**config.mk**
```make
export PLATFORM = asap7
export DESIGN_NAME = dot_product_ctrl_flat
export DESIGN_NICKNAME = d
export VERILOG_FILES = /design/src/rtl/dot_product_ctrl_if.sv /design/src/rtl/dot_product_ctrl.sv /design/src/flat_wrapper.sv
export SDC_FILE = /design/constraint.sdc
export NUM_CORES = 2
export LEC_CHECK = 0
export BUFFER_PORTS_ARGS = -buffer_cell BUFx4_ASAP7_75t_R
export CORE_AREA = 1.2 1.2 37.7 56.1
export CORNER = BC
export CTS_CLUSTER_DIAMETER = 50
export DETAILED_ROUTE_END_ITERATION = 7
export DIE_AREA = 0 0 38.9 57.3
export PLACE_DENSITY = 0.66
export SYNTH_ARGS = -nofsm -noshare
export SYNTH_HDL_FRONTEND = slang
export SYNTH_SLANG_ARGS = --single-unit
```
**constraint.sdc**
```tcl
# times in ps, capacitances in fF
create_clock -name ACLK -period 780 [get_ports ACLK]
set_input_delay 78 -clock ACLK [delete_from_list [all_inputs] [get_ports ACLK]]
set_output_delay 78 -clock ACLK [all_outputs]
set_load 1 [all_outputs]
```
**src/rtl/dot_product_ctrl_if.sv**
```systemverilog
// rtl/dot_product_ctrl_if.sv - single-outstanding memory request/response port of the dot-product sequencer
// The sequencer drives the master side; the shared memory port sits on the slave side.
interface dot_product_ctrl_if #(
  parameter int DATA_W = 32
);
  logic              mem_req_valid;
  logic              mem_req_ready;
  logic              mem_req_we;
  logic [31:0]       mem_req_addr;
  logic [DATA_W-1:0] mem_req_wdata;
  logic              mem_rsp_valid;
  logic [DATA_W-1:0] mem_rsp_data;
  logic              mem_rsp_err;

  modport master (
    output mem_req_valid, mem_req_we, mem_req_addr, mem_req_wdata,
    input  mem_req_ready, mem_rsp_valid, mem_rsp_data, mem_rsp_err
  );

  modport slave (
    input  mem_req_valid, mem_req_we, mem_req_addr, mem_req_wdata,
    output mem_req_ready, mem_rsp_valid, mem_rsp_data, mem_rsp_err
  );
endinterface

```
**src/rtl/dot_product_ctrl.sv**
```systemverilog
// rtl/dot_product_ctrl.sv - dot-product sequencer: fetches A[i]/B[i], multiply-accumulates, writes the 64-bit sum
// Define ACC_SAT_EN for signed saturating accumulation; otherwise the accumulator wraps modulo 2^64.
module dot_product_ctrl #(
  parameter int DATA_W  = 32,
  parameter int ACC_W   = 64,
  parameter int MAX_LEN = 1024
) (
  input  logic                ACLK,
  input  logic                ARESET,
  input  logic [31:0]         ctrl_reg,
  input  logic [31:0]         vec_a_addr,
  input  logic [31:0]         vec_b_addr,
  input  logic [31:0]         vec_len,
  input  logic [31:0]         out_addr,
  dot_product_ctrl_if.master  mem,
  output logic                set_busy,
  output logic                set_done,
  output logic                set_error,
  output logic                busy,
  output logic [ACC_W-1:0]    result
);

  localparam int IDX_W = $clog2(MAX_LEN + 1);

  localparam logic [3:0] S_IDLE    = 4'd0;
  localparam logic [3:0] S_RD_A    = 4'd1;
  localparam logic [3:0] S_WAIT_A  = 4'd2;
  localparam logic [3:0] S_RD_B    = 4'd3;
  localparam logic [3:0] S_WAIT_B  = 4'd4;
  localparam logic [3:0] S_MAC     = 4'd5;
  localparam logic [3:0] S_WR_LO   = 4'd6;
  localparam logic [3:0] S_WAIT_WL = 4'd7;
  localparam logic [3:0] S_WR_HI   = 4'd8;
  localparam logic [3:0] S_WAIT_WH = 4'd9;
  localparam logic [3:0] S_DONE    = 4'd10;
  localparam logic [3:0] S_ERR     = 4'd11;

  logic [3:0]        state_q, state_d;
  logic              start_ff_q;
  logic              busy_pulse_q, busy_pulse_d;
  logic [31:0]       a_ptr_q, a_ptr_d;
  logic [31:0]       b_ptr_q, b_ptr_d;
  logic [31:0]       out_q, out_d;
  logic [IDX_W-1:0]  len_q, len_d;
  logic [IDX_W-1:0]  idx_q, idx_d;
  logic [DATA_W-1:0] a_q, a_d;
  logic [DATA_W-1:0] b_q, b_d;
  logic [ACC_W-1:0]  acc_q, acc_d;
  logic [ACC_W-1:0]  result_q, result_d;

  logic              start;
  logic              cfg_bad;
  logic [IDX_W-1:0]  idx_nxt;
  logic [ACC_W-1:0]  a_ext, b_ext, prod, sum, mac_val;
  logic              unused_ctrl;

  assign unused_ctrl = ^ctrl_reg[31:1];
  assign start       = ctrl_reg[0] & ~start_ff_q;
  assign cfg_bad     = (vec_len == 32'd0) || (vec_len > 32'(MAX_LEN)) ||
                       (vec_a_addr[1:0] != 2'b00) || (vec_b_addr[1:0] != 2'b00) ||
                       (out_addr[1:0] != 2'b00);
  assign idx_nxt     = idx_q + IDX_W'(1);

  // Low ACC_W bits of the sign-extended product equal the signed product.
  always_comb begin
    a_ext = {{(ACC_W-DATA_W){a_q[DATA_W-1]}}, a_q};
    b_ext = {{(ACC_W-DATA_W){b_q[DATA_W-1]}}, b_q};
    prod  = a_ext * b_ext;
    sum   = acc_q + prod;
`ifdef ACC_SAT_EN
    if (!acc_q[ACC_W-1] && !prod[ACC_W-1] && sum[ACC_W-1]) begin
      mac_val = {1'b0, {(ACC_W-1){1'b1}}};
    end else if (acc_q[ACC_W-1] && prod[ACC_W-1] && !sum[ACC_W-1]) begin
      mac_val = {1'b1, {(ACC_W-1){1'b0}}};
    end else begin
      mac_val = sum;
    end
`else
    mac_val = sum;
`endif
  end

  always_comb begin
    state_d      = state_q;
    busy_pulse_d = 1'b0;
    a_ptr_d      = a_ptr_q;
    b_ptr_d      = b_ptr_q;
    out_d        = out_q;
    len_d        = len_q;
    idx_d        = idx_q;
    a_d          = a_q;
    b_d          = b_q;
    acc_d        = acc_q;
    result_d     = result_q;
    case (state_q)
      S_IDLE: begin
        if (start) begin
          if (cfg_bad) begin
            state_d = S_ERR;
          end else begin
            state_d      = S_RD_A;
            busy_pulse_d = 1'b1;
            a_ptr_d      = vec_a_addr;
            b_ptr_d      = vec_b_addr;
            out_d        = out_addr;
            len_d        = vec_len[IDX_W-1:0];
            idx_d        = '0;
            acc_d        = '0;
          end
        end
      end
      S_RD_A:  if (mem.mem_req_ready) state_d = S_WAIT_A;
      S_WAIT_A: begin
        if (mem.mem_rsp_valid) begin
          if (mem.mem_rsp_err) begin
            state_d = S_ERR;
          end else begin
            a_d     = mem.mem_rsp_data;
            state_d = S_RD_B;
          end
        end
      end
      S_RD_B:  if (mem.mem_req_ready) state_d = S_WAIT_B;
      S_WAIT_B: begin
        if (mem.mem_rsp_valid) begin
          if (mem.mem_rsp_err) begin
            state_d = S_ERR;
          end else begin
            b_d     = mem.mem_rsp_data;
            state_d = S_MAC;
          end
        end
      end
      S_MAC: begin
        acc_d   = mac_val;
        idx_d   = idx_nxt;
        a_ptr_d = a_ptr_q + 32'd4;
        b_ptr_d = b_ptr_q + 32'd4;
        state_d = (idx_nxt == len_q) ? S_WR_LO : S_RD_A;
      end
      S_WR_LO: if (mem.mem_req_ready) state_d = S_WAIT_WL;
      S_WAIT_WL: begin
        if (mem.mem_rsp_valid) state_d = mem.mem_rsp_err ? S_ERR : S_WR_HI;
      end
      S_WR_HI: if (mem.mem_req_ready) state_d = S_WAIT_WH;
      S_WAIT_WH: begin
        if (mem.mem_rsp_valid) state_d = mem.mem_rsp_err ? S_ERR : S_DONE;
      end
      S_DONE: begin
        result_d = acc_q;
        state_d  = S_IDLE;
      end
      S_ERR:   state_d = S_IDLE;
      default: state_d = S_IDLE;
    endcase
  end

  always_ff @(posedge ACLK or posedge ARESET) begin
    if (ARESET) begin
      state_q      <= S_IDLE;
      start_ff_q   <= 1'b0;
      busy_pulse_q <= 1'b0;
      a_ptr_q      <= '0;
      b_ptr_q      <= '0;
      out_q        <= '0;
      len_q        <= '0;
      idx_q        <= '0;
      a_q          <= '0;
      b_q          <= '0;
      acc_q        <= '0;
      result_q     <= '0;
    end else begin
      state_q      <= state_d;
      start_ff_q   <= ctrl_reg[0];
      busy_pulse_q <= busy_pulse_d;
      a_ptr_q      <= a_ptr_d;
      b_ptr_q      <= b_ptr_d;
      out_q        <= out_d;
      len_q        <= len_d;
      idx_q        <= idx_d;
      a_q          <= a_d;
      b_q          <= b_d;
      acc_q        <= acc_d;
      result_q     <= result_d;
    end
  end

  // Request fields depend only on state and latched registers, so they hold while ready is low.
  always_comb begin
    mem.mem_req_valid = 1'b0;
    mem.mem_req_we    = 1'b0;
    mem.mem_req_addr  = '0;
    mem.mem_req_wdata = '0;
    case (state_q)
      S_RD_A: begin
        mem.mem_req_valid = 1'b1;
        mem.mem_req_addr  = a_ptr_q;
      end
      S_RD_B: begin
        mem.mem_req_valid = 1'b1;
        mem.mem_req_addr  = b_ptr_q;
      end
      S_WR_LO: begin
        mem.mem_req_valid = 1'b1;
        mem.mem_req_we    = 1'b1;
        mem.mem_req_addr  = out_q;
        mem.mem_req_wdata = acc_q[DATA_W-1:0];
      end
      S_WR_HI: begin
        mem.mem_req_valid = 1'b1;
        mem.mem_req_we    = 1'b1;
        mem.mem_req_addr  = out_q + 32'd4;
        mem.mem_req_wdata = acc_q[ACC_W-1:DATA_W];
      end
      default: begin
        mem.mem_req_valid = 1'b0;
      end
    endcase
  end

  assign set_busy  = busy_pulse_q;
  assign set_done  = (state_q == S_DONE);
  assign set_error = (state_q == S_ERR);
  assign busy      = (state_q != S_IDLE);
  assign result    = result_q;

endmodule

```
**src/flat_wrapper.sv**
```systemverilog
// flat-port wrapper written by rule: the top's interface ports become plain ports
module dot_product_ctrl_flat 
#(
  parameter int DATA_W  = 32,
  parameter int ACC_W   = 64,
  parameter int MAX_LEN = 1024
)
  (ACLK, ARESET, ctrl_reg, vec_a_addr, vec_b_addr, vec_len, out_addr, set_busy, set_done, set_error, busy, result, mem_mem_req_valid, mem_mem_req_we, mem_mem_req_addr, mem_mem_req_wdata, mem_mem_req_ready, mem_mem_rsp_valid, mem_mem_rsp_data, mem_mem_rsp_err);
  dot_product_ctrl_if #(.DATA_W(DATA_W)) mem_i ();
  input  logic ACLK;
  input  logic ARESET;
  input  logic [31:0] ctrl_reg;
  input  logic [31:0] vec_a_addr;
  input  logic [31:0] vec_b_addr;
  input  logic [31:0] vec_len;
  input  logic [31:0] out_addr;
  output logic set_busy;
  output logic set_done;
  output logic set_error;
  output logic busy;
  output logic [ACC_W-1:0] result;
  output wire logic [$bits(mem_i.mem_req_valid)-1:0] mem_mem_req_valid;
  output wire logic [$bits(mem_i.mem_req_we)-1:0] mem_mem_req_we;
  output wire logic [$bits(mem_i.mem_req_addr)-1:0] mem_mem_req_addr;
  output wire logic [$bits(mem_i.mem_req_wdata)-1:0] mem_mem_req_wdata;
  input wire logic [$bits(mem_i.mem_req_ready)-1:0] mem_mem_req_ready;
  input wire logic [$bits(mem_i.mem_rsp_valid)-1:0] mem_mem_rsp_valid;
  input wire logic [$bits(mem_i.mem_rsp_data)-1:0] mem_mem_rsp_data;
  input wire logic [$bits(mem_i.mem_rsp_err)-1:0] mem_mem_rsp_err;
  assign mem_mem_req_valid = mem_i.mem_req_valid;
  assign mem_mem_req_we = mem_i.mem_req_we;
  assign mem_mem_req_addr = mem_i.mem_req_addr;
  assign mem_mem_req_wdata = mem_i.mem_req_wdata;
  assign mem_i.mem_req_ready = mem_mem_req_ready;
  assign mem_i.mem_rsp_valid = mem_mem_rsp_valid;
  assign mem_i.mem_rsp_data = mem_mem_rsp_data;
  assign mem_i.mem_rsp_err = mem_mem_rsp_err;
  dot_product_ctrl #(.DATA_W(DATA_W), .ACC_W(ACC_W), .MAX_LEN(MAX_LEN)) u_core (.ACLK(ACLK), .ARESET(ARESET), .ctrl_reg(ctrl_reg), .vec_a_addr(vec_a_addr), .vec_b_addr(vec_b_addr), .vec_len(vec_len), .out_addr(out_addr), .mem(mem_i), .set_busy(set_busy), .set_done(set_done), .set_error(set_error), .busy(busy), .result(result));
endmodule
```
# Word-level counts from Yosys, hierarchy flattened
# Cells that the tools add are included.
[word_totals]
register_bits = 316
[classes]
addsub = 5
multipliers = 1
n_lt_le_gt_ge = 1
n_eq_ne = 22
n_mux = 35
bitwise_logic = 4
n_reduce_logical = 18
[op_table]
columns = ["op", "n"]
rows = [
  ["32-bit case mux with 2 select lines", 3],
  ["32-bit 2-to-1 mux", 4],
  ["64-bit 2-to-1 mux", 2],
  ["32-bit case mux with 4 select lines", 1],
  ["64-bit case mux with 2 select lines", 1],
  ["32-bit by 3-bit adder with 32-bit output (second input constant)", 3],
  ["64-bit adder", 1],
  ["32-bit by 32-bit multiplier with 64-bit output", 1],
  ["4-bit 2-to-1 mux", 12],
  ["4-bit case mux with 10 select lines", 1],
  ["32-bit by 11-bit > comparator with 1-bit output (second input constant)", 1],
  ["32-bit zero test", 1],
  ["11-bit 2-to-1 mux", 2],
  ["11-bit case mux with 2 select lines", 1],
  ["2-bit != test (second input constant)", 9],
  ["4-bit by 3-bit == test with 1-bit output (second input constant)", 4],
  ["4-bit == test (second input constant)", 4],
  ["3-bit AND reduction", 4],
  ["11-bit by 1-bit adder with 11-bit output (second input constant)", 1],
  ["11-bit == test", 1],
  ["9-bit AND reduction", 1],
  ["4-bit by 2-bit == test with 1-bit output (second input constant)", 2],
  ["2-bit nonzero test", 4],
  ["1-bit 2-to-1 mux", 6],
  ["other kinds (11)", 16],
]

# Logic depth before layout (Yosys ltp)
[logic_depth]
ltp_word = 8
ltp_mapped = 33

# Least setup slack after synthesis
# No wires, ideal clock.
[synth_timing]
path_type = "flip-flop to flip-flop"
startpoint = "reg u_core.a_q[31]"
endpoint = "reg u_core.acc_q[61]"
setup_ps = 5.7
arrival_time_ps = 869.1
required_time_ps = 774.3
setup_slack_ps = -94.9
path_stages_with_launch = 34
n_path_buf = 6
cell_sequence = "DFFASRHQNx1 > BUFx2 > BUFx2 > BUFx2 > BUFx2 > BUFx2 > OR2x2 > FAx1 > AOI221x1 > XNOR2x2 > BUFx2 > XNOR2x2 > FAx1 > INVx1 > FAx1 > INVx1 > FAx1 > INVx1 > FAx1 > INVx1 > FAx1 > INVx1 > FAx1 > XOR2x2 > NAND2x1 > OA21x2 > AND3x1 > OA211x2 > OA31x2 > OA31x2 > OR5x1 > AND5x1 > AO21x1 > AO221x1"
[synth_via]
elab_chain_cells = 3
[synth_lines]
columns = ["item", "line", "source"]
rows = [
  ["start: declaration", "dot_product_ctrl.sv:46", "logic [DATA_W-1:0] a_q, a_d;"],
  ["start signal: assignment", "dot_product_ctrl.sv:168", "a_q <= '0;"],
  ["start signal: assignment", "dot_product_ctrl.sv:181", "a_q <= a_d;"],
  ["32-bit by 32-bit multiplier with 64-bit output", "dot_product_ctrl.sv:68", "prod = a_ext * b_ext;"],
  ["64-bit adder", "dot_product_ctrl.sv:69", "sum = acc_q + prod;"],
  ["64-bit case mux with 2 select lines", "dot_product_ctrl.sv:95", "case (state_q)"],
  ["end signal: assignment", "dot_product_ctrl.sv:170", "acc_q <= '0;"],
  ["end signal: assignment", "dot_product_ctrl.sv:183", "acc_q <= acc_d;"],
  ["end: declaration", "dot_product_ctrl.sv:48", "logic [ACC_W-1:0] acc_q, acc_d;"],
]
# Every way passes these cells.
# A chain may end at the register's enable or synchronous reset.

# Worst setup path after layout
[layout_timing]
startpoint = "reg u_core.b_q[1]"
endpoint = "reg u_core.acc_q[53]"
[layout_via]
elab_chain_cells = 3
[layout_lines]
columns = ["item", "line", "source"]
rows = [
  ["start: declaration", "dot_product_ctrl.sv:47", "logic [DATA_W-1:0] b_q, b_d;"],
  ["start signal: assignment", "dot_product_ctrl.sv:169", "b_q <= '0;"],
  ["start signal: assignment", "dot_product_ctrl.sv:182", "b_q <= b_d;"],
  ["32-bit by 32-bit multiplier with 64-bit output", "dot_product_ctrl.sv:68", ""],
  ["64-bit adder", "dot_product_ctrl.sv:69", ""],
  ["64-bit case mux with 2 select lines", "dot_product_ctrl.sv:95", ""],
]
# Every way passes these cells.

==> summary.txt <==
Logic synthesis
  • Seq/Total Area, Yosys: 0.151
  • Yosys warnings: 1
  • XOR/XNOR Fraction of Synth Area: 0.0928
  • Combinational family with the most area after synthesis: adder cells
  • Distinct cell type count after synthesis: 41
  • Post-Syn Area: 794 um^2
  • Fraction of the mapped netlist area in adder cells: 0.293
  • Share of flip-flops with an asynchronous set or reset: 1.00
  • Simple-Gate Fraction of Synth Area: 0.204
  • Area contributors post-synth: FAx1 (28%), DFFASRHQNx1 (15%), NOR2x1 (11%)
  • Yosys top cell by area: FAx1
  • Post-synth top flop: DFFASRHQNx1
  • Post-synthesis register bit count: 316
  • Yosys top cell area share: 0.279
  • Synth Instances: 6903
  • Syn_area_per_cell: 0.115 um^2
  • Post-synthesis compound-gate area fraction: 0.116

STA
  • Max_slew headroom: -0.0232
  • Skew final: 10.3 ps
  • Fmax achieved: 1260 MHz
  • Least-Margin Pin Slew: 327 ps
  • Max Slew Vio Count: 14
  • Crit share post-route: 1.02
  • Final setup fails: 9
  • Fin crit period: 796 ps
  • Total Negative Setup Slacks: -76.7 ps
  • RSZ-0062 raised after global routing: true
  • Setup ws final: -15.7 ps
  • Hold WS: 14.4 ps
  • Final hold violation count: 0

GRT
  • Total GRT Usage: 0.108
  • Largest net degree at the start of global routing: 100
  • Vias in the first global route: 55529
  • First-pass GRT wire length: 30900 um
  • Grt ovf: 0

Clock network
  • Clock transition at path regs: 16 ps
  • Root Driver: BUFx16f
  • Worst skew pair latency: 69 ps
  • TritonCTS clock tree: built
  • CTS sink cnt: 316
  • Maximum root-to-sink buffer count: 3
  • H-tree depth: 1
  • CTS Hold Buffers Added: 0
  • CTS Buf Count: 20

Die
  • CORE AREA: 0.00199 mm^2
  • Initial Utilization: 0.399
  • Die width: 38.9 um
  • # rows: 202
  • Die area: 0.00223 mm^2
  • Die height: 57.3 um
  • Io pins: 331

Placed design
  • Dpl ws: -32.1 ps
  • DP Wirelength: 17100 um
  • Port Buf Inserts: 299
  • GPL Wtd Cong: 0.600

Drt
  • DR WL M4: 1870 um
  • WL per Instance: 2.43 um
  • Detailed-route via count: 56425
  • Routed Wire Length: 19900 um
  • DRT M2 WL: 5800 um
  • Drt first pass iters: 5
  • ANT nets after route: 0
  • 1st-iter DRT viols: 1224
  • DR WL M3: 11600 um
  • DR DRC count: 0
  • Vias per cell: 6.90

Worst setup path
  • R2R setup slack: -16 ps
  • Worst flop-to-flop path startpoint: u_core.b_q[1]$_DFFE_PP0P_
  • Critical path class: reg2reg
  • FF-to-FF path depth: 29
  • CP max stage delay: 51 ps
  • CP most frequent cell: FAx1
  • CP required: 825 ps
  • Worst Path Arrival: 841 ps
  • Critical path peak fanout: 11
  • CP max stage cell: FAx1
  • CP Launch Type: register
  • Crit path capture type: register
  • FF-to-FF End: u_core.acc_q[53]$_DFFE_PP0P_

Layout
  • Final net count: 8939
  • Filler Cell Count: 9945
  • Inserted Diodes: 0
  • P&R area growth vs syn: 12.0%
  • Fraction of layout cells with a size suffix above 1: 0.273

Outcome
  • Status: finished, violations left
  • Failing checks: max-slew violations, negative setup slack

Min path
  • Worst Hold End: u_core.start_ff_q$_DFF_PP0_
  • Hold wc startpoint: ctrl_reg[0]
  • HP Class: in2reg
  • WHS Path Cells: 1

Run
  • MaxCap Viol Count: 0
-- state kept, by name, summed over array words and instances, names as in the netlist, 32 cells and up --
| name | cells |
|---|---|
| u_core.acc_q | 64 |
| u_core.result | 64 |
| u_core.a_ptr_q | 32 |
| u_core.a_q | 32 |
| u_core.b_ptr_q | 32 |
| u_core.b_q | 32 |
| u_core.out_q | 32 |
-- cell families after synthesis --
| group | after synthesis |
|---|---|
| other cells | 1 |
| fa+ha+maj | 1171 |
| compound gates | 813 |
| flops | 316 |
| buf+inv | 2306 |
| simple gates | 1837 |
| xor+xnor | 459 |
-- worst max-delay path, delay by kind of cell (launching register included) --
kind            cells  cell delay [ps]
compound gates      9              164
xor+xnor            2               51
fa+ha+maj          10              362
buf+inv             6              104
flops               1               48
simple gates        2               37
-- synth_stat cells, types with 2 or more instances --
master       count
AOI21x1         35
OA222x2         32
NAND2x1        280
AO21x1         162
FAx1          1084
OR5x1           11
AO22x1          12
NOR2x1        1015
AOI221x1         4
OR2x2          220
AND2x2          92
XNOR2x2        264
AO32x1          34
AND5x1           4
AND3x1          38
OAI22x1         72
AO211x2          2
INVx1         1877
OAI21x1        151
OA211x2         26
NAND3x1          4
AND4x1          12
BUFx2          427
MAJx2           87
OR4x1           36
DFFASRHQNx1    316
XOR2x2         194
OA22x2          10
AO221x1          4
OA21x2         262
OA31x2           4
OR3x1          123
-- layer usage --
layer | global-route usage | vias to the layer above
M1 | - | 18965
M2 | 0.216 | 33731
M3 | 0.263 | 3387
M4 | 0.0194 | 338
M5 | 0.0190 | 4
M6 | 0 | 0
M7 | 0 | -
-- final cells by class --
| class | instances | area [um^2] | area share |
|---|---|---|---|
| Clock inverter | 7 | 1.40 | 0.00157 |
| Multi-Input combinational cell | 4280 | 561 | 0.632 |
| Clock buffer | 27 | 9.54 | 0.0107 |
| Sequential cell | 316 | 120 | 0.135 |
| Inverter | 1877 | 82.2 | 0.0924 |
| Tie cell | 316 | 13.8 | 0.0156 |
| Tap cell | 506 | 14.8 | 0.0166 |
| Timing Repair Buffer | 847 | 86.1 | 0.0968 |
-- repair_timing --
action / 4_1_cts / 5_1_grt
pin swaps: 88 / 75
gates resized for setup: 3 / 13
setup buffers: 60 / 56
setup endpoints to repair: 20 / 26
-- cells in the final DEF (no fill, tap or decap), types with 35 or more instances in the layout --
cell type / synthesis / final
NOR2x1: 1015 / 1013
OA21x2: 262 / 262
BUFx4: 0 / 299
BUFx6f: 1 / 118
INVx1: 1877 / 1874
AND2x2: 92 / 91
TIEHIx1: 1 / 316
OAI22x1: 72 / 72
MAJx2: 87 / 87
XOR2x2: 194 / 194
AND3x1: 38 / 36
NAND2x1: 280 / 276
DFFASRHQNx1: 316 / 316
BUFx3: 1 / 423
XNOR2x2: 264 / 264
AOI21x1: 35 / 35
OAI21x1: 151 / 151
OR2x2: 220 / 220
OR3x1: 123 / 119
AO21x1: 162 / 162
FAx1: 1084 / 1084
-- metrics by stage --
step	cell area (um^2)	util	instances
6_report	889	0.447	8176
5_1_grt	889	0.447	8176
4_1_cts	883	0.444	8120
3_5_place_dp	866	0.436	8026
3_3_place_gp	866	0.436	8026
2_1_floorplan	809	-	7218
-- how the worst max path moves through the flow --
| stage | start | to | slack (ps) |
|---|---|---|---|
| after CTS | u_core.b_q[3]$_DFFE_PP0P_ | u_core.acc_q[61]$_DFFE_PP0P_ | -25 |
| after global routing | u_core.b_q[3]$_DFFE_PP0P_ | u_core.acc_q[53]$_DFFE_PP0P_ | -42 |
| after detailed placement | u_core.b_q[2]$_DFFE_PP0P_ | u_core.acc_q[61]$_DFFE_PP0P_ | -32 |
| after floorplan | u_core.a_q[31]$_DFFE_PP0P_ | u_core.acc_q[55]$_DFFE_PP0P_ | -33 |
| after global placement | u_core.b_q[4]$_DFFE_PP0P_ | u_core.acc_q[61]$_DFFE_PP0P_ | -37 |
| final | u_core.b_q[1]$_DFFE_PP0P_ | u_core.acc_q[53]$_DFFE_PP0P_ | -16 |
Power is not shown: default switching activity piles up to over one toggle a cycle in this logic, so the estimate is an artifact.
